Note: the PDK is modified. The flow below ran on IHP SG13G2 with a modified .lib file, in which the cells' delays, pin capacitances and power were randomly rescaled. The results are therefore not those of the original IHP SG13G2. The other PDK files (.lef, .gds, wire RC) are unchanged.

===== src/rtl/biquad_pkg.sv =====
// Shared definitions for the biquad coefficient loader.
// Holds the coefficient width, the loader FSM state encoding and the
// derivation of the B-cascade chain length from samples per clock.
package biquad_pkg;

  localparam int COEFF_W = 18;

  typedef enum logic [2:0] {
    S_IDLE   = 3'd0,
    S_SHIFT  = 3'd1,
    S_FLUSH  = 3'd2,
    S_UPDATE = 3'd3,
    S_DONE   = 3'd4
  } state_t;

  // Number of coefficient registers in the B-cascade chain for a given
  // number of samples per clock.
  function automatic int ncoeff_of(input int nsamp);
    return 2 * (nsamp - 2);
  endfunction

endpackage


===== src/rtl/biquad_coeff_loader.sv =====
// Stages biquad coefficients and streams them into the filter's B1 chain, then pulses B1->B2 update.
// Latency: commit at cycle C -> shifts C+1..C+N, data C+2..C+N+1, update C+N+2, done C+N+3.
// Backpressure: writes while busy are rejected with err_o; commits while busy merge into one pending reload.
module biquad_coeff_loader
  import biquad_pkg::*;
#(
  parameter int NSAMP  = 8,
  parameter int NCOEFF = ncoeff_of(NSAMP),
  parameter int AW     = $clog2(NCOEFF)
) (
  input  logic                      clk,
  input  logic                      rst,
  input  logic                      wr_i,
  input  logic [AW-1:0]             addr_i,
  input  logic signed [COEFF_W-1:0] dat_i,
  input  logic                      commit_i,
  output logic                      busy_o,
  output logic                      done_o,
  output logic                      err_o,
  output logic signed [COEFF_W-1:0] coeff_dat_o,
  output logic                      coeff_wr_o,
  output logic                      coeff_update_o
);

  state_t                      r_state;
  state_t                      w_state_nxt;
  logic [AW-1:0]               r_cnt;
  logic                        r_pend;
  logic                        r_err;
  logic signed [COEFF_W-1:0]   r_dat;
  logic signed [COEFF_W-1:0]   r_stage [NCOEFF];

  logic                        w_busy;
  logic                        w_addr_ok;
  logic                        w_wr_ok;
  logic [AW-1:0]               w_rd_idx;
  logic                        w_last_shift;

  assign w_addr_ok    = (32'(addr_i) < NCOEFF);
  assign w_wr_ok      = wr_i && !w_busy && w_addr_ok;
  // Farthest chain register goes out first so it ends up deepest in B1.
  assign w_rd_idx     = AW'(NCOEFF - 1) - r_cnt;
  assign w_last_shift = (r_cnt == AW'(NCOEFF - 1));

  // State register.
  always_ff @(posedge clk or posedge rst) begin
    if (rst) r_state <= S_IDLE;
    else     r_state <= w_state_nxt;
  end

  // Next-state decode and control outputs.
  always_comb begin
    w_state_nxt    = r_state;
    w_busy         = 1'b1;
    coeff_wr_o     = 1'b0;
    coeff_update_o = 1'b0;
    done_o         = 1'b0;
    case (r_state)
      S_IDLE: begin
        w_busy = 1'b0;
        if (commit_i) w_state_nxt = S_SHIFT;
      end
      S_SHIFT: begin
        coeff_wr_o = 1'b1;
        if (w_last_shift) w_state_nxt = S_FLUSH;
      end
      // Lets the last coefficient land: the filter registers its shift enable.
      S_FLUSH:  w_state_nxt = S_UPDATE;
      S_UPDATE: begin
        coeff_update_o = 1'b1;
        w_state_nxt    = S_DONE;
      end
      S_DONE: begin
        done_o      = 1'b1;
        // A commit in this very cycle is also a busy-time commit and chains.
        w_state_nxt = (r_pend || commit_i) ? S_SHIFT : S_IDLE;
      end
      default: begin
        w_busy      = 1'b0;
        w_state_nxt = S_IDLE;
      end
    endcase
  end

  assign busy_o      = w_busy;
  assign err_o       = r_err;
  assign coeff_dat_o = r_dat;

  // Shift counter: runs only during SHIFT, parked at zero otherwise.
  always_ff @(posedge clk or posedge rst) begin
    if (rst)                    r_cnt <= '0;
    else if (r_state == S_SHIFT) r_cnt <= r_cnt + AW'(1);
    else                        r_cnt <= '0;
  end

  // Pending reload: merges all commits seen while busy, consumed on DONE.
  always_ff @(posedge clk or posedge rst) begin
    if (rst)                   r_pend <= 1'b0;
    else if (r_state == S_DONE) r_pend <= 1'b0;
    else if (w_busy && commit_i) r_pend <= 1'b1;
  end

  // Reject pulse for out-of-range or busy-time writes.
  always_ff @(posedge clk or posedge rst) begin
    if (rst) r_err <= 1'b0;
    else     r_err <= wr_i && (w_busy || !w_addr_ok);
  end

  // Outgoing coefficient register; holds its value outside SHIFT.
  always_ff @(posedge clk or posedge rst) begin
    if (rst)                    r_dat <= '0;
    else if (r_state == S_SHIFT) r_dat <= r_stage[w_rd_idx];
  end

  // Staging buffer; a load only reads it, so a re-commit resends the same set.
  always_ff @(posedge clk or posedge rst) begin
    if (rst) begin
      for (int k = 0; k < NCOEFF; k++) r_stage[k] <= '0;
    end else if (w_wr_ok) begin
      for (int k = 0; k < NCOEFF; k++) begin
        if (32'(addr_i) == k) r_stage[k] <= dat_i;
      end
    end
  end

endmodule


===== config.mk =====
export PLATFORM = ihp-sg13g2
export DESIGN_NAME = biquad_coeff_loader
export DESIGN_NICKNAME = d
export VERILOG_FILES = /design/src/rtl/biquad_pkg.sv /design/src/rtl/biquad_coeff_loader.sv
export SDC_FILE = /design/constraint.sdc
export NUM_CORES = 1
export LEC_CHECK = 0
export ABC_AREA = 0
export BUFFER_PORTS_ARGS = -buffer_cell sg13g2_buf_2
export CAP_MARGIN = 0
export CORE_MARGIN = 24
export CORE_UTILIZATION = 44
export CTS_CLUSTER_SIZE = 5
export DETAILED_ROUTE_END_ITERATION = 16
export GPL_ROUTABILITY_DRIVEN = 0
export LIB_FILES = /design/modified/sg13g2_stdcell_typ_1p20V_25C.lib
export PLACE_DENSITY = 0.61
export SYNTH_ARGS = -nofsm -noshare
export SYNTH_HDL_FRONTEND = slang
export SYNTH_SLANG_ARGS = --single-unit

===== constraint.sdc =====
create_clock -name clk -period 7.27 [get_ports clk]
set_input_delay 0 -clock clk [delete_from_list [all_inputs] [get_ports clk]]
set_output_delay 0 -clock clk [all_outputs]
set_load 0.05 [all_outputs]

===== ihp-sg13g2_excerpts/config.mk =====
# From ihp-sg13g2/config.mk (excerpt)
# A value set with ?= is a default, which the design's own settings replace.
export DONT_USE_CELLS += \
sg13g2_lgcp_1 \
sg13g2_sighold \
sg13g2_slgcp_1 \
sg13g2_dfrbp_2
export IO_PLACER_V ?= Metal2
export IO_PLACER_H ?= Metal3
export CORE_MARGIN ?= 17.5
export PLACE_DENSITY ?= 0.65
export MIN_ROUTING_LAYER    ?= Metal2
export MAX_ROUTING_LAYER    ?= Metal5

===== ihp-sg13g2_excerpts/tech.lef =====
# From ihp-sg13g2/lef/sg13g2_tech.lef (excerpt)
LAYER Metal2
  TYPE ROUTING ;
  DIRECTION VERTICAL ;
  PITCH 0.48 ;
  WIDTH 0.20 ;
END Metal2
LAYER Metal3
  TYPE ROUTING ;
  DIRECTION HORIZONTAL ;
  PITCH 0.42 ;
  WIDTH 0.20 ;
END Metal3
LAYER Metal4
  TYPE ROUTING ;
  DIRECTION VERTICAL ;
  PITCH 0.48 ;
  WIDTH 0.20 ;
END Metal4
LAYER Metal5
  TYPE ROUTING ;
  DIRECTION HORIZONTAL ;
  PITCH 0.42 ;
  WIDTH 0.20 ;
END Metal5
# From ihp-sg13g2/lef/sg13g2_stdcell.lef (excerpt)
SITE CoreSite
  CLASS CORE ;
  SIZE 0.48 BY 3.78 ;
END CoreSite

===== ihp-sg13g2_excerpts/setRC.tcl =====
# From ihp-sg13g2/setRC.tcl (excerpt)
# kohm/um and pF/um, for estimates until the routed wires are extracted.
set_layer_rc -layer Metal2 -resistance 2.53519E-03 -capacitance 1.69121E-04
set_layer_rc -layer Metal3 -resistance 1.54329E-03 -capacitance 1.82832E-04
set_layer_rc -layer Metal4 -resistance 6.31424E-04 -capacitance 1.66454E-04
set_layer_rc -layer Metal5 -resistance 6.84051E-04 -capacitance 8.57431E-05
set_wire_rc -signal -resistance 2.07259E-03 -capacitance 1.73072E-04
set_wire_rc -clock -resistance 2.48603E-03 -capacitance 1.44812E-04

===== ihp-sg13g2_excerpts/modified/cells.lib =====
/* Modified .lib (not the original IHP SG13G2 values) */
/* Excerpt of the modified library that the flow read. Cells: for some kinds of gate, the type with
   the most total area after synthesis of the first run. It also covers part of the worst setup path
   after synthesis of the first run. Some of that path's arcs have their delay table, with only the
   index points near the path's slews and loads. Where several tables fit an arc's edges, the
   slowest sets its delay; tables that set no delay on this path are left out. The other tables are
   samples, cut to their first index points. Other cells, attributes and tables are omitted. */
/* /design/modified/sg13g2_stdcell_typ_1p20V_25C.lib (modified) */
library (sg13g2_stdcell_typ_1p20V_25C) {
  delay_model : table_lookup;
  capacitive_load_unit (1,pf);
  leakage_power_unit : "1pW";
  time_unit : "1ns";
  voltage_unit : "1V";
  nom_voltage : 1.2;
  power_lut_template (POWER_7x7ds1) {
    variable_1 : input_transition_time;
    variable_2 : total_output_net_capacitance;
  }
  lu_table_template (TIMING_DELAY_7x7ds1) {
    variable_1 : input_net_transition;
    variable_2 : total_output_net_capacitance;
  }
  power_lut_template (passive_POWER_7x1ds1) {
    variable_1 : input_transition_time;
  }
  cell (sg13g2_a21oi_1) {
    area : 9.072;
    cell_leakage_power : 258.718;
    pin (Y) {
      direction : "output";
      function : "!((A1*A2)+B1)";
      timing () {
        related_pin : "A1";
        timing_sense : negative_unate;
        timing_type : combinational;
        cell_rise (TIMING_DELAY_7x7ds1) {
          index_1 ("0.0186, 0.0966");
          index_2 ("0.001, 0.0234, 0.039");
          values ( \
            "0.0722417, 0.275203, 0.413853", \
            "0.111878, 0.325189, 0.464493" \
          );
        }
      }
    }
    pin (A1) {
      direction : "input";
      capacitance : 0.00343587;
    }
    pin (A2) {
      direction : "input";
      capacitance : 0.00347642;
    }
    pin (B1) {
      direction : "input";
      capacitance : 0.00328125;
    }
  }
  cell (sg13g2_and4_1) {
    area : 14.5152;
    cell_leakage_power : 284.07;
    pin (X) {
      direction : "output";
      function : "(A*B*C*D)";
      timing () {
        related_pin : "A";
        timing_sense : positive_unate;
        timing_type : combinational;
        cell_rise (TIMING_DELAY_7x7ds1) {
          index_1 ("0.0186, 0.0966");
          index_2 ("0.001, 0.0234, 0.039");
          values ( \
            "0.151331, 0.261545, 0.32215", \
            "0.191334, 0.302459, 0.362957" \
          );
        }
      }
    }
    pin (A) {
      direction : "input";
      capacitance : 0.00265414;
    }
    pin (B) {
      direction : "input";
      capacitance : 0.00279528;
    }
    pin (C) {
      direction : "input";
      capacitance : 0.00279013;
    }
    pin (D) {
      direction : "input";
      capacitance : 0.00279905;
    }
  }
  cell (sg13g2_buf_8) {
    area : 23.5872;
    cell_leakage_power : 1066.74;
    pin (X) {
      direction : "output";
      function : "A";
      timing () {
        related_pin : "A";
        timing_sense : positive_unate;
        timing_type : combinational;
        cell_rise (TIMING_DELAY_7x7ds1) {
          index_1 ("0.0186, 0.0966, 0.174, 0.3294");
          index_2 ("0.001, 0.1872, 0.312");
          values ( \
            "0.0782186, 0.180195, 0.241609", \
            "0.13115, 0.234773, 0.295978", \
            "0.165586, 0.271958, 0.333032", \
            "0.215382, 0.328002, 0.388581" \
          );
        }
        cell_fall (TIMING_DELAY_7x7ds1) {
          index_1 ("0.0186, 0.0966, 0.174");
          index_2 ("0.001, 0.1872");
          values ( \
            "0.0882571, 0.180018", \
            "0.140277, 0.233731", \
            "0.174912, 0.271396" \
          );
        }
      }
      internal_power () {
        related_pin : "A";
        rise_power (POWER_7x7ds1) {
          index_1 ("0.0186, 0.0966, 0.174");
          index_2 ("0.001, 0.1872, 0.312");
          values ( \
            "0.0391204, 0.0435945, 0.0438208", \
            "0.0383497, 0.0414457, 0.0425162", \
            "0.0388313, 0.0407977, 0.0410421" \
          );
        }
      }
    }
    pin (A) {
      direction : "input";
      capacitance : 0.00745223;
    }
  }
  cell (sg13g2_dfrbpq_1) {
    area : 48.9888;
    cell_leakage_power : 694.302;
    pin (Q) {
      direction : "output";
      function : "IQ";
      timing () {
        related_pin : "CLK";
        timing_sense : non_unate;
        timing_type : rising_edge;
        cell_fall (TIMING_DELAY_7x7ds1) {
          index_1 ("0.0186, 0.0966, 0.174");
          index_2 ("0.001, 0.0234");
          values ( \
            "0.183599, 0.24885", \
            "0.228354, 0.293755", \
            "0.258441, 0.323807" \
          );
        }
      }
    }
    pin (CLK) {
      direction : "input";
      capacitance : 0.00252041;
      internal_power () {
        rise_power (passive_POWER_7x1ds1) {
          index_1 ("0.0186, 0.0966, 0.174");
          values ( \
            "0.00983165, 0.00948784, 0.00951134" \
          );
        }
      }
    }
    pin (D) {
      direction : "input";
      capacitance : 0.00129185;
    }
    pin (RESET_B) {
      direction : "input";
      capacitance : 0.00462886;
    }
    ff (IQ,IQN) {
      clear : "RESET_B'";
      clocked_on : "CLK";
      next_state : "D";
    }
  }
  cell (sg13g2_inv_1) {
    area : 5.4432;
    cell_leakage_power : 115.926;
    pin (Y) {
      direction : "output";
      function : "!(A)";
      timing () {
        related_pin : "A";
        timing_sense : negative_unate;
        timing_type : combinational;
        cell_fall (TIMING_DELAY_7x7ds1) {
          index_1 ("0.0966, 0.174, 0.3294");
          index_2 ("0.0234, 0.039, 0.0648");
          values ( \
            "0.150848, 0.199017, 0.273485", \
            "0.194426, 0.2511, 0.332618", \
            "0.259635, 0.332746, 0.43168" \
          );
        }
      }
    }
    pin (A) {
      direction : "input";
      capacitance : 0.00318287;
    }
  }
  cell (sg13g2_mux2_1) {
    area : 18.144;
    cell_leakage_power : 655.262;
    pin (X) {
      direction : "output";
      function : "(!S*A0)+(S*A1)";
      timing () {
        related_pin : "S";
        timing_sense : negative_unate;
        timing_type : combinational;
        when : "(A0 * !A1)";
        cell_fall (TIMING_DELAY_7x7ds1) {
          index_1 ("0.0186, 0.0966");
          index_2 ("0.001, 0.0234");
          values ( \
            "0.121974, 0.180122", \
            "0.151353, 0.209437" \
          );
        }
      }
      internal_power () {
        related_pin : "S";
        rise_power (POWER_7x7ds1) {
          index_1 ("0.0186, 0.0966");
          index_2 ("0.001, 0.0234, 0.039");
          values ( \
            "0.00816909, 0.00851163, 0.00853638", \
            "0.00808689, 0.00841206, 0.00846462" \
          );
        }
      }
    }
    pin (A0) {
      direction : "input";
      capacitance : 0.00300299;
    }
    pin (A1) {
      direction : "input";
      capacitance : 0.00311538;
    }
    pin (S) {
      direction : "input";
      capacitance : 0.00545433;
    }
  }
  cell (sg13g2_nand3_1) {
    area : 9.072;
    cell_leakage_power : 219.706;
    pin (Y) {
      direction : "output";
      function : "!(A*B*C)";
      timing () {
        related_pin : "A";
        timing_sense : negative_unate;
        timing_type : combinational;
        cell_rise (TIMING_DELAY_7x7ds1) {
          index_1 ("0.0186, 0.0966, 0.174");
          index_2 ("0.001, 0.0234, 0.039");
          values ( \
            "0.0304861, 0.106371, 0.157825", \
            "0.0586601, 0.157518, 0.210626", \
            "0.0726406, 0.198162, 0.257391" \
          );
        }
      }
    }
    pin (A) {
      direction : "input";
      capacitance : 0.00354212;
    }
    pin (B) {
      direction : "input";
      capacitance : 0.00370167;
    }
    pin (C) {
      direction : "input";
      capacitance : 0.00366438;
    }
  }
  cell (sg13g2_nor2_1) {
    area : 7.2576;
    pin (Y) {
      direction : "output";
      function : "!(A+B)";
      timing () {
        related_pin : "A";
        timing_sense : negative_unate;
        timing_type : combinational;
        cell_rise (TIMING_DELAY_7x7ds1) {
          index_1 ("0.174, 0.3294");
          index_2 ("0.001, 0.0234");
          values ( \
            "0.0949463, 0.279747", \
            "0.113988, 0.337546" \
          );
        }
      }
    }
    pin (A) {
      direction : "input";
      capacitance : 0.00325353;
    }
    pin (B) {
      direction : "input";
      capacitance : 0.00312339;
    }
  }
  cell (sg13g2_nor2b_1) {
    area : 9.072;
    cell_leakage_power : 313.922;
    pin (Y) {
      direction : "output";
      function : "!(A+!B_N)";
    }
    pin (A) {
      direction : "input";
      capacitance : 0.00312812;
    }
    pin (B_N) {
      direction : "input";
      capacitance : 0.00242455;
    }
  }
  cell (sg13g2_o21ai_1) {
    area : 9.072;
    cell_leakage_power : 235.55;
    pin (Y) {
      direction : "output";
      function : "!((A1+A2)*B1)";
      timing () {
        related_pin : "A1";
        timing_sense : negative_unate;
        timing_type : combinational;
        cell_rise (TIMING_DELAY_7x7ds1) {
          index_1 ("0.0186, 0.0966, 0.174");
          index_2 ("0.001, 0.0234");
          values ( \
            "0.0621626, 0.207973", \
            "0.0886739, 0.23811", \
            "0.105912, 0.263901" \
          );
        }
      }
    }
    pin (A1) {
      direction : "input";
      capacitance : 0.00320297;
    }
    pin (A2) {
      direction : "input";
      capacitance : 0.00317357;
    }
    pin (B1) {
      direction : "input";
      capacitance : 0.00304915;
    }
  }
  cell (sg13g2_or2_1) {
    area : 9.072;
    cell_leakage_power : 188.428;
    pin (X) {
      direction : "output";
      function : "(A+B)";
      timing () {
        related_pin : "A";
        timing_sense : positive_unate;
        timing_type : combinational;
        cell_rise (TIMING_DELAY_7x7ds1) {
          index_1 ("0.0186, 0.0966");
          index_2 ("0.001, 0.0234, 0.039");
          values ( \
            "0.0552394, 0.119894, 0.162459", \
            "0.0916598, 0.156827, 0.199444" \
          );
        }
      }
    }
    pin (A) {
      direction : "input";
      capacitance : 0.00214781;
    }
    pin (B) {
      direction : "input";
      capacitance : 0.00199849;
    }
  }
  cell (sg13g2_xnor2_1) {
    area : 14.5152;
    cell_leakage_power : 504.447;
    pin (Y) {
      direction : "output";
      function : "!(A^B)";
      timing () {
        related_pin : "B";
        timing_sense : non_unate;
        timing_type : combinational;
        cell_rise (TIMING_DELAY_7x7ds1) {
          index_1 ("0.0186, 0.0966, 0.174");
          index_2 ("0.001, 0.0234");
          values ( \
            "0.0584536, 0.22346", \
            "0.0935445, 0.268117", \
            "0.115552, 0.310616" \
          );
        }
      }
    }
    pin (A) {
      direction : "input";
      capacitance : 0.0059591;
    }
    pin (B) {
      direction : "input";
      capacitance : 0.00539361;
    }
  }
}

The following results are with the modified .lib, not the original.
Cells and area after synthesis of the first run, for the excerpt's cell types
{"lib_cell": "dfrbpq_1", "n": 243, "area_um2": 11904.3}
{"lib_cell": "mux2_1", "n": 222, "area_um2": 4028.0}
{"lib_cell": "buf_8", "n": 17, "area_um2": 401.0}
{"lib_cell": "a21oi_1", "n": 18, "area_um2": 163.3}
{"lib_cell": "nand3_1", "n": 17, "area_um2": 154.2}
{"lib_cell": "and4_1", "n": 8, "area_um2": 116.1}
{"lib_cell": "o21ai_1", "n": 12, "area_um2": 108.9}
{"lib_cell": "nor2b_1", "n": 11, "area_um2": 99.8}
{"lib_cell": "nor2_1", "n": 13, "area_um2": 94.3}
{"lib_cell": "xnor2_1", "n": 4, "area_um2": 58.1}
{"lib_cell": "inv_1", "n": 8, "area_um2": 43.5}
{"lib_cell": "or2_1", "n": 3, "area_um2": 27.2}
{"lib_cell": "other types (18)", "n": 185, "area_um2": 3417.8}
{"lib_cell": "all cells", "n": 761, "area_um2": 20616.5}

Worst setup path after synthesis of the first run, arc by arc
OpenSTA, ideal clock, no wires.
{"block": "synth_launch", "path_type": "reg-to-reg", "launch_clk_at_ns": 0.0000}
{"lib_cell": "dfrbpq_1", "pins": "CLK->Q", "edge_in_out": "rise->fall", "input_slew_ns": 0.0000, "load_pF": 0.0073, "cell_delay_ns": 0.1914, "out_arrival_ns": 0.1914}
{"lib_cell": "buf_8", "pins": "A->X", "edge_in_out": "fall->fall", "input_slew_ns": 0.0388, "load_pF": 0.0242, "cell_delay_ns": 0.1132, "out_arrival_ns": 0.3046}
{"lib_cell": "nor2_2", "pins": "A->Y", "edge_in_out": "fall->rise", "input_slew_ns": 0.0354, "load_pF": 0.0120, "cell_delay_ns": 0.0942, "out_arrival_ns": 0.3988}
{"lib_cell": "xnor2_1", "pins": "B->Y", "edge_in_out": "rise->rise", "input_slew_ns": 0.0833, "load_pF": 0.0108, "cell_delay_ns": 0.1634, "out_arrival_ns": 0.5621}
{"lib_cell": "inv_1", "pins": "A->Y", "edge_in_out": "rise->fall", "input_slew_ns": 0.1552, "load_pF": 0.0598, "cell_delay_ns": 0.3027, "out_arrival_ns": 0.8648}
{"lib_cell": "nor2_1", "pins": "A->Y", "edge_in_out": "fall->rise", "input_slew_ns": 0.2568, "load_pF": 0.0076, "cell_delay_ns": 0.1654, "out_arrival_ns": 1.0302}
{"lib_cell": "buf_8", "pins": "A->X", "edge_in_out": "rise->rise", "input_slew_ns": 0.1290, "load_pF": 0.0516, "cell_delay_ns": 0.1741, "out_arrival_ns": 1.2043}
{"lib_cell": "buf_8", "pins": "A->X", "edge_in_out": "rise->rise", "input_slew_ns": 0.0605, "load_pF": 0.0550, "cell_delay_ns": 0.1365, "out_arrival_ns": 1.3408}
{"lib_cell": "mux2_1", "pins": "S->X", "edge_in_out": "rise->fall", "input_slew_ns": 0.0589, "load_pF": 0.0013, "cell_delay_ns": 0.1379, "out_arrival_ns": 1.4788}
{"block": "synth_capture", "t_arrival_ns": 1.4788, "t_required_ns": 7.1255, "setup_slack_ns": 5.6468}

The following results are with the modified .lib, not the original.
==> flow_metrics.env, run 1 <==
export IMPL_status="complete, no violations"
export IMPL_finalInstanceArea_sq_um=23800
export IMPL_path_cells="nor2_2 > xnor2_1 > buf_1 > and4_1 > buf_1 > buf_1 > mux2_1"
export IMPL_powerDensity_nw_per_um2=216
export IMPL_drt_first_pass_iters=4
export IMPL_r2r_cells=7
export IMPL_critPathMaxStageDelay_ns=0.60
export IMPL_core_sq_um=45700
export IMPL_layout_setup_ws_ns=4.18
export IMPL_switchingPower_w=0.00112
export IMPL_grt_antenna_before_repair=0
export IMPL_grt_max_degree=9
export IMPL_r2r_end="r_stage[164]"
export IMPL_num_io_pins=49
export IMPL_max_freq_mhz=324
export IMPL_dp_hpwl_mm=28.8
export IMPL_slew_viol_final=0
export IMPL_maxCapViolCount=0
export IMPL_slowest_stage="and4_1"
export IMPL_taps=0
export IMPL_synth_flop_cell="dfrbpq_1"
export IMPL_synthTopCellsByArea="dfrbpq_1 58%, mux2_1 20%, mux4_1 8.9%"
export IMPL_endpoint_kind="register"
export IMPL_crit_path_frequent_cell="buf_1"
export IMPL_synth_seq_cells=243
export IMPL_syn_area_per_cell_sq_um=27.1
export IMPL_hold_violations=0
export IMPL_max_slew_worst_pin_slew_ns=0.786
export IMPL_top_usage_layer="Metal2"
export IMPL_metal4_usage=0.00230
export IMPL_swShare=0.217
export IMPL_synth_distinct_cells=30
export IMPL_initial_core_util=0.451
export IMPL_fin_skew_ns=0.00745
export IMPL_cp_top_family="buffers and inverters"
export IMPL_setup_tns_ns=0
export IMPL_grt_pass1_wl_mm=60.4
export IMPL_drtAntennaViolNets=0
export IMPL_start_kind="register"
export IMPL_syn_num_nets=787
export IMPL_syn_inst=761
export IMPL_dpl_worst_slack_ns=4.24
export IMPL_crit_buf_inv=3
export IMPL_worstReg2RegStart="r_state[1]"
export IMPL_dp_cells=850
export IMPL_fanout_violations=0
export IMPL_yosysSeqAreaShare=0.577
export IMPL_num_rows=56
export IMPL_yosys_warnings=1
export IMPL_period_share=0.425
export IMPL_cellLeakagePower_nw=2760
export IMPL_hp_class="in2reg"
export IMPL_worstPathArrival_ns=3.42
export IMPL_cts_made_buffers=58
export IMPL_internal_power_w=0.00403
export IMPL_drt_wl_total_mm=40.0
export IMPL_cts_root_buf="buf_8"
export IMPL_cts_tree="built"
export IMPL_clk_transition_reported_paths_ns=0.03
export IMPL_synth_top_area_cell="dfrbpq_1"
export IMPL_fp_dieW_um=264
export IMPL_fill_cells=2304
export IMPL_cp_required_ns=7.60
export IMPL_rrSetupSlack_ns=4.18
export IMPL_setup_worst_path_class="reg2reg"
export IMPL_combPwrFrac=0.211
export IMPL_diodes=0
export IMPL_cp_max_fo=8
export IMPL_wl_per_cell_um=42.7
export IMPL_post_cts_setup_buffers=0
export IMPL_min_period_ns=3.09
export IMPL_drc_errors=0
export IMPL_dr_total_vias=6958
export IMPL_slew_headroom=0.686
export IMPL_total_power_w=0.00515
export IMPL_portBuffers=48
export IMPL_cts_sinks=243
export IMPL_grt_usage=0.0760
export IMPL_ctsHtreeMaxLevel=3
export IMPL_grt_pass1_vias=7621
export IMPL_die_y_um=264
export IMPL_hold_path_end="r_stage[33]"
export IMPL_clk_latency_ns=0.47
export IMPL_synth_most_common_cell="dfrbpq_1"
export IMPL_worstHoldPathCells=4
export IMPL_drt_initial_drc_count=310
export IMPL_p_seq_frac=0.456
export IMPL_hp_start="addr_i[0]"
export IMPL_setup_viol=0
export IMPL_synth_top_area_share=0.577
export IMPL_area_delta_synth_final_pct=15.5
export IMPL_drive_gt1_frac=0.127
export IMPL_grt_util_metal3=0.122
export IMPL_rsz0062_at_grt="false"
export IMPL_netlist_area_sq_um=20600
export IMPL_irDropWorstVdd_mv=3.73
export IMPL_stdcell_count=937
export IMPL_use_metal2=0.186
export IMPL_overflow=0
export IMPL_finalNetCount=957
export IMPL_viasPerCell=7.43
export IMPL_fp_dieArea_sq_um=69900
export IMPL_dpl_instance_area_sq_um=20700
export IMPL_synth_common_cells="243 x dfrbpq_1, 222 x mux2_1, 48 x mux4_1, 25 x buf_1"
export IMPL_clkPwrFrac=0.334
export IMPL_cts_path_max_buffers=3
## worst max-delay path by stage
stage | startpoint | end | slack (ns) | cells past startpoint
final | r_state[1] | r_stage[164] | 4.18 | 7
after CTS | r_state[1] | r_stage[164] | 4.21 | 7
after global routing | r_state[1] | r_stage[164] | 4.01 | 7
after detailed placement | r_state[1] | r_stage[164] | 4.24 | 7
after floorplan | rst | coeff_dat_o[0] | 2.09 | 1
after global placement | r_state[1] | r_stage[171] | 4.35 | 7
## cells by family (layout without fill, tap and decap cells)
kind of cell | count (synthesis) | in the layout | share of synthesized area
xor+xnor | 4 | 4 | 0.00282
flops | 243 | 243 | 0.577
mux | 270 | 270 | 0.284
simple gates | 102 | 102 | 0.0467
compound gates | 55 | 55 | 0.0273
buf+inv | 87 | 263 | 0.0616
## flip-flops by register name, summed over array words and instances, names as in the netlist
register / count
coeff_dat_o: 18
r_pend: 1
r_stage: 216
err_o: 1
r_state: 3
r_cnt: 4
## what timing repair did
item / CTS / global route
hold endpoints to repair: 80 / 0
hold buffers: 21 / 0
resized for setup: 0 / 0
## layout by cell type (no fill, tap or decap), types with 2 or more instances in the layout
cell type,Yosys,routed
a21o_1,11,11
a21oi_1,18,18
a22oi_1,14,14
and2_1,3,3
and3_1,2,2
and4_1,8,8
buf_1,25,118
buf_16,7,56
buf_2,18,48
buf_8,17,9
dfrbpq_1,243,243
dlygate4sd3_1,0,21
inv_1,8,8
inv_2,1,2
mux2_1,222,222
mux4_1,48,48
nand2_1,15,15
nand2b_1,10,10
nand3_1,17,17
nand4_1,14,14
nor2_1,13,13
nor2b_1,11,11
nor4_1,3,3
o21ai_1,12,12
or2_1,3,3
xnor2_1,4,4
## worst reg2reg max path: stages (launching register included)
cell	delay, ns
dfrbpq_1	0.28
nor2_2	0.15
xnor2_1	0.42
buf_1	0.35
and4_1	0.60
buf_1	0.52
buf_1	0.42
mux2_1	0.20
## per-stage QoR
step	util	hold WS, ns
4_1_cts	0.521	0.0537
3_5_place_dp	0.453	0.241
5_1_grt	0.521	0.0607
2_1_floorplan	-	0.126
3_3_place_gp	0.453	0.241
6_report	0.521	0.0774
## cell type report
class	instances	area [sq um]	area share
clock buffer	65	2750	0.116
clock inverter	1	7.26	0.000305
inverter	10	61.7	0.00259
multi-input combinational	431	7440	0.313
sequential	243	11900	0.500
timing repair buffer	187	1630	0.0687
## power groups by stage
stage | clock (W) | combinational (W) | sequential (W)
3_5_place_dp | 0 | 0.00107 | 0.00236
6_report | 0.00172 | 0.00108 | 0.00235
4_1_cts | 0.00172 | 0.00109 | 0.00235
5_1_grt | 0.00178 | 0.00117 | 0.00238
3_3_place_gp | 0 | 0.00106 | 0.00235
2_1_floorplan | 0 | 0.000827 | 0.00236
## per-layer routing
layer | routed length [um] | part of all wire
Metal4 | 682 | 0.017
Metal3 | 18000 | 0.45
Metal2 | 21300 | 0.53
Metal5 | 0 | 0
No activity file was read; power rests on OpenSTA's default activity.
==> run 2: changes to the inputs <==
--- a/config.mk
+++ b/config.mk
@@ -5,7 +5,7 @@
 export SDC_FILE = /design/constraint.sdc
 export NUM_CORES = 1
 export LEC_CHECK = 0
-export ABC_AREA = 0
+export ABC_AREA = 1
 export BUFFER_PORTS_ARGS = -buffer_cell sg13g2_buf_2
 export CAP_MARGIN = 0
 export CORE_MARGIN = 24
==> constraint.sdc (replaced) <==
create_clock -name clk -period 2.9 [get_ports clk]
set_input_delay 0 -clock clk [delete_from_list [all_inputs] [get_ports clk]]
set_output_delay 0 -clock clk [all_outputs]
set_load 0.05 [all_outputs]
The following results are with the modified .lib, not the original.
==> flow_metrics.env, run 2 <==
export IMPL_status="complete, no violations"
export IMPL_hp_class="in2reg"
export IMPL_setup_worst_path_class="reg2reg"
export IMPL_maxCapViolCount=0
export IMPL_portBuffers=48
export IMPL_cts_tree="built"
export IMPL_cts_sinks=243
export IMPL_yosys_warnings=1
export IMPL_diodes=0
export IMPL_viasPerCell=6.65
export IMPL_fin_skew_ns=0.0160
export IMPL_yosysSeqAreaShare=0.514
export IMPL_overflow=0
export IMPL_endpoint_kind="register"
export IMPL_wl_per_cell_um=33.1
export IMPL_max_freq_mhz=392
export IMPL_synth_flop_cell="dfrbpq_1"
export IMPL_irDropWorstVdd_mv=15.7
export IMPL_taps=0
export IMPL_syn_num_nets=1577
export IMPL_clk_latency_ns=0.48
export IMPL_rsz0062_at_grt="false"
export IMPL_fanout_violations=0
export IMPL_drt_wl_total_mm=60.0
export IMPL_drc_errors=0
export IMPL_fp_dieArea_sq_um=77000
export IMPL_synthTopCellsByArea="dfrbpq_1 51%, o21ai_1 14%, nand3_1 10%"
export IMPL_num_rows=60
export IMPL_dp_hpwl_mm=43.9
export IMPL_synth_most_common_cell="o21ai_1"
export IMPL_syn_area_per_cell_sq_um=14.9
export IMPL_netlist_area_sq_um=23200
export IMPL_fp_dieW_um=277
export IMPL_synth_distinct_cells=22
export IMPL_finalNetCount=1833
export IMPL_grt_pass1_vias=12300
export IMPL_drtAntennaViolNets=0
export IMPL_synth_top_area_share=0.514
export IMPL_cts_made_buffers=58
export IMPL_cellLeakagePower_nw=3000
export IMPL_grt_pass1_wl_mm=90.4
export IMPL_start_kind="register"
export IMPL_cts_root_buf="buf_8"
export IMPL_grt_antenna_before_repair=0
export IMPL_ctsHtreeMaxLevel=3
export IMPL_syn_inst=1551
export IMPL_setup_viol=0
export IMPL_synth_common_cells="360 x o21ai_1, 259 x nand3_1, 243 x dfrbpq_1, 200 x nand2_1, 144 x nor2_1"
export IMPL_cts_resized=0
export IMPL_grt_usage=0.101
export IMPL_synth_top_area_cell="dfrbpq_1"
export IMPL_initial_core_util=0.446
export IMPL_area_delta_synth_final_pct=16.6
export IMPL_cp_required_ns=3.22
export IMPL_synth_seq_cells=243
export IMPL_dr_total_vias=12100
export IMPL_hold_violations=0
export IMPL_clk_transition_reported_paths_ns=0.03
export IMPL_worstPathArrival_ns=2.87
export IMPL_drt_initial_drc_count=689
export IMPL_powerDensity_nw_per_um2=445
export IMPL_num_io_pins=49
export IMPL_grt_max_degree=9
export IMPL_slew_viol_final=0
export IMPL_regMostFlops="r_stage"
export IMPL_die_y_um=277
export IMPL_largest_register_ffs=216
export IMPL_slew_headroom=0.585
export IMPL_drt_first_pass_iters=5
export IMPL_period_share=0.880
export IMPL_cts_path_max_buffers=3
export IMPL_drive_gt1_frac=0.0761
export IMPL_max_slew_worst_pin_slew_ns=1.04
export IMPL_total_power_w=0.0120
export IMPL_final_common_cell="o21ai_1"
export IMPL_final_cell_mix="360 x o21ai_1, 259 x nand3_1, 253 x buf_1"
export IMPL_cp_max_fo=8
export IMPL_min_period_ns=2.55
export IMPL_setup_tns_ns=0
export IMPL_core_sq_um=51900
-- run 2: changes by cell type after synthesis, moves of 18 or more --
cell	change
buf_1	+50
buf_2	+18
inv_1	+109
mux2_1	-222
mux4_1	-48
nand2_1	+185
nand3_1	+242
nor2_1	+131
nor2b_1	+21
o21ai_1	+348
-- run 2: layout make-up --
type | count | area [sq um]
clock inverters | 1 | 7.26
flip-flops and latches | 243 | 11900
inverters | 120 | 660
multi-input cells | 1041 | 8850
fillers | 2982 | 24900
clock buffers | 65 | 2750
repair buffers | 343 | 2830
-- run 2: kinds of logic after synthesis --
group	share of synthesized area
AO/OA/AOI/OAI	0.145
XOR/XNOR	0.00125
AND/OR/NAND/NOR	0.235
flip-flops	0.514
buffers and inverters	0.104
-- run 2: per-stage QoR --
| step | instance area [sq um] | std cells | hold WS [ns] | worst slack (ns) | utilization |
|---|---|---|---|---|---|
| floorplan | 23200 | 1551 | 0.126 | 0.157 | - |
| global placement | 23800 | 1722 | 0.264 | 0.328 | 0.459 |
| detailed placement | 23800 | 1722 | 0.263 | 0.375 | 0.459 |
| CTS | 27000 | 1813 | 0.0137 | 0.358 | 0.520 |
| global route | 27000 | 1813 | 0.0645 | 0.123 | 0.520 |
| finish | 27000 | 1813 | 0.0390 | 0.349 | 0.520 |
-- run 2: final timing paths --
kind	start	end	slack, ns	cells after the start
worst max-delay path	r_state[0]	r_stage[51]	0.35	8
worst min-delay path	addr_i[2]	r_stage[70]	0.04	4
worst max register to register	r_state[0]	r_stage[51]	0.35	8
worst min register to register	r_stage[203]	r_stage[203]	0.35	2
max in group asynchronous	rst	coeff_dat_o[15]	1.24	6
min in group asynchronous	rst	r_stage[178]	0.42	3
-- run 2: critical path, cell delays in order, from the launching register on --
cell and delay, ns:
dfrbpq_1 0.27, nor2_2 0.14, nor2b_1 0.08, nor2_2 0.12, nand4_1 0.85, buf_2 0.47, buf_1 0.25, o21ai_1 0.13
nand2_1 0.08
-- run 2: timing repair --
| action | CTS | global route |
|---|---|---|
| hold endpoints to repair | 98 | 0 |
| setup buffers | 0 | 0 |
| hold buffers | 25 | 0 |
-- run 2: metal layers --
| metal | wire [um] | track usage | vias up |
|---|---|---|---|
| Metal1 | - | - | 5863 |
| Metal4 | 2170 | 0.000782 | 4 |
| Metal2 | 29400 | 0.239 | 5823 |
| Metal3 | 28400 | 0.173 | 360 |
| Metal5 | 55 | 0 | - |
-- run 2: report_power, final --
part           total (W)  internal (W)  switching (W)
combinational    0.00263      0.000772        0.00186
sequential       0.00505       0.00480       0.000254
clock            0.00433       0.00318        0.00115
==> run 3: changes to the inputs <==
==> constraint.sdc (replaced) <==
create_clock -name clk -period 2.9 [get_ports clk]
set_input_delay 0.29 -clock clk [delete_from_list [all_inputs] [get_ports clk]]
set_output_delay 0.29 -clock clk [all_outputs]
set_load 0.05 [all_outputs]
The following results are with the modified .lib, not the original.
==> flow_metrics.env, run 3 (synthesis results as in run 2) <==
export IMPL_hold_ws_ns=0.0790
export IMPL_total_power_w=0.0119
export IMPL_dr_total_vias=11900
export IMPL_path_cells="inv_2 > nand2_1 > nor2_1 > buf_1 > buf_2 > buf_1 > buf_2"
export IMPL_clk_latency_ns=0.48
export IMPL_drc_errors=0
export IMPL_portBuffers=48
export IMPL_status="complete, no violations"
export IMPL_worstPathArrival_ns=2.13
export IMPL_setup_tns_ns=0
export IMPL_start_kind="register"
export IMPL_rsz0062_at_grt="false"
export IMPL_routed_wl_metal4_mm=2.49
export IMPL_drtAntennaViolNets=0
export IMPL_stdcell_count=1773
export IMPL_metal2_length_mm=29.0
export IMPL_layout_setup_ws_ns=0.478
export IMPL_wl_per_cell_um=33.0
export IMPL_fanout_violations=0
export IMPL_cts_sinks=243
export IMPL_drt_wl_total_mm=58.6
export IMPL_wl_metal3_mm=27.1
export IMPL_grt_pass1_wl_mm=88.2
export IMPL_max_freq_mhz=413
export IMPL_final_common_cell="o21ai_1"
export IMPL_final_cell_mix="360 x o21ai_1, 259 x nand3_1, 244 x buf_1"
export IMPL_critPathMaxStageDelay_ns=0.29
export IMPL_cts_resized=0
export IMPL_cts_hold_buf=0
export IMPL_post_cts_setup_buffers=0
export IMPL_dp_hpwl_mm=43.5
export IMPL_cts_path_max_buffers=3
export IMPL_powerDensity_nw_per_um2=451
export IMPL_endpoint_kind="primary output"
export IMPL_top_layer="Metal5"
export IMPL_setup_viol=0
export IMPL_core_sq_um=51900
export IMPL_min_period_ns=2.42
export IMPL_die_y_um=277
export IMPL_slew_viol_final=0
export IMPL_irDropWorstVdd_mv=8.78
export IMPL_hp_class="in2reg"
export IMPL_setup_worst_path_class="reg2out"
export IMPL_slowest_stage="buf_1"
export IMPL_cp_max_fo=8
export IMPL_drt_initial_drc_count=700
export IMPL_ctsHtreeMaxLevel=3
export IMPL_fill_cells=3008
export IMPL_diodes=0
export IMPL_num_rows=60
export IMPL_period_share=0.835
export IMPL_clk_transition_reported_paths_ns=0.03
export IMPL_cts_made_buffers=58
export IMPL_largest_register_ffs=216
export IMPL_taps=0
export IMPL_cp_required_ns=2.61
export IMPL_drive_gt1_frac=0.0745
export IMPL_initial_core_util=0.446
export IMPL_cts_root_buf="buf_8"
export IMPL_dpl_worst_slack_ns=0.544
export IMPL_area_delta_synth_final_pct=14.3
export IMPL_dp_cells=1707
export IMPL_grt_max_degree=9
export IMPL_fin_skew_ns=0.0110
export IMPL_drt_first_pass_iters=5
export IMPL_slew_headroom=0.708
export IMPL_regMostFlops="r_stage"
export IMPL_grt_usage=0.0989
export IMPL_num_io_pins=49
export IMPL_grt_antenna_before_repair=0
export IMPL_viasPerCell=6.71
export IMPL_cts_tree="built"
export IMPL_hold_violations=0
export IMPL_maxCapViolCount=0
export IMPL_finalNetCount=1793
export IMPL_fp_dieW_um=277
export IMPL_cellLeakagePower_nw=3040
export IMPL_overflow=0
export IMPL_max_slew_worst_pin_slew_ns=0.731
export IMPL_fp_dieArea_sq_um=77000
export IMPL_grt_pass1_vias=11900
run 3: cell count changes in the layout (fill, tap and decap cells not counted):
| cell | before | now |
|---|---|---|
| dlygate4sd3_1 | 25 | 0 |
| buf_1 | 253 | 244 |
| buf_2 | 65 | 59 |
| inv_2 | 5 | 4 |
| inv_4 | 0 | 1 |
run 3: worst paths after layout:
check | start | endpoint | slack (ns) | cells after the start
setup reg to reg | r_state[0] | r_stage[90] | 0.50 | 7
hold reg to reg | r_stage[207] | r_stage[207] | 0.34 | 2
hold / removal | commit_i | r_pend | 0.08 | 3
min in group asynchronous | rst | r_stage[117] | 0.41 | 3
max in group asynchronous | rst | r_stage[75] | 1.56 | 5
setup / recovery | r_state[2] | coeff_wr_o | 0.48 | 7
run 3: where the power goes:
part	switching, W	internal (W)
Sequential	0.000255	0.00480
Combinational	0.00181	0.000736
Clock	0.00115	0.00318
run 3: layout make-up:
type / instances / area [sq um] / area share
Timing Repair Buffer: 303 / 2310 / 0.0871
Inverter: 120 / 664 / 0.0251
Multi-Input combinational cell: 1041 / 8850 / 0.334
Sequential cell: 243 / 11900 / 0.450
Clock inverter: 1 / 7.26 / 0.000274
Clock buffer: 65 / 2750 / 0.104
run 3: stage by stage:
| step | instance area [sq um] | util |
|---|---|---|
| CTS | 26500 | 0.510 |
| finish | 26500 | 0.510 |
| detailed placement | 23700 | 0.457 |
| global placement | 23700 | 0.457 |
| global route | 26500 | 0.510 |
| floorplan | 23200 | - |
run 3: per-layer routing:
metal | up-vias | global-route usage
Metal5 | - | 0
Metal4 | 11 | 0.00268
Metal3 | 359 | 0.165
Metal2 | 5742 | 0.235
Metal1 | 5777 | -
run 3: critical path, delay by kind of cell, from the launching register on:
kind,cells,cell delay [ns]
buf+inv,5,1.20
simple gates,2,0.21
flops,1,0.25
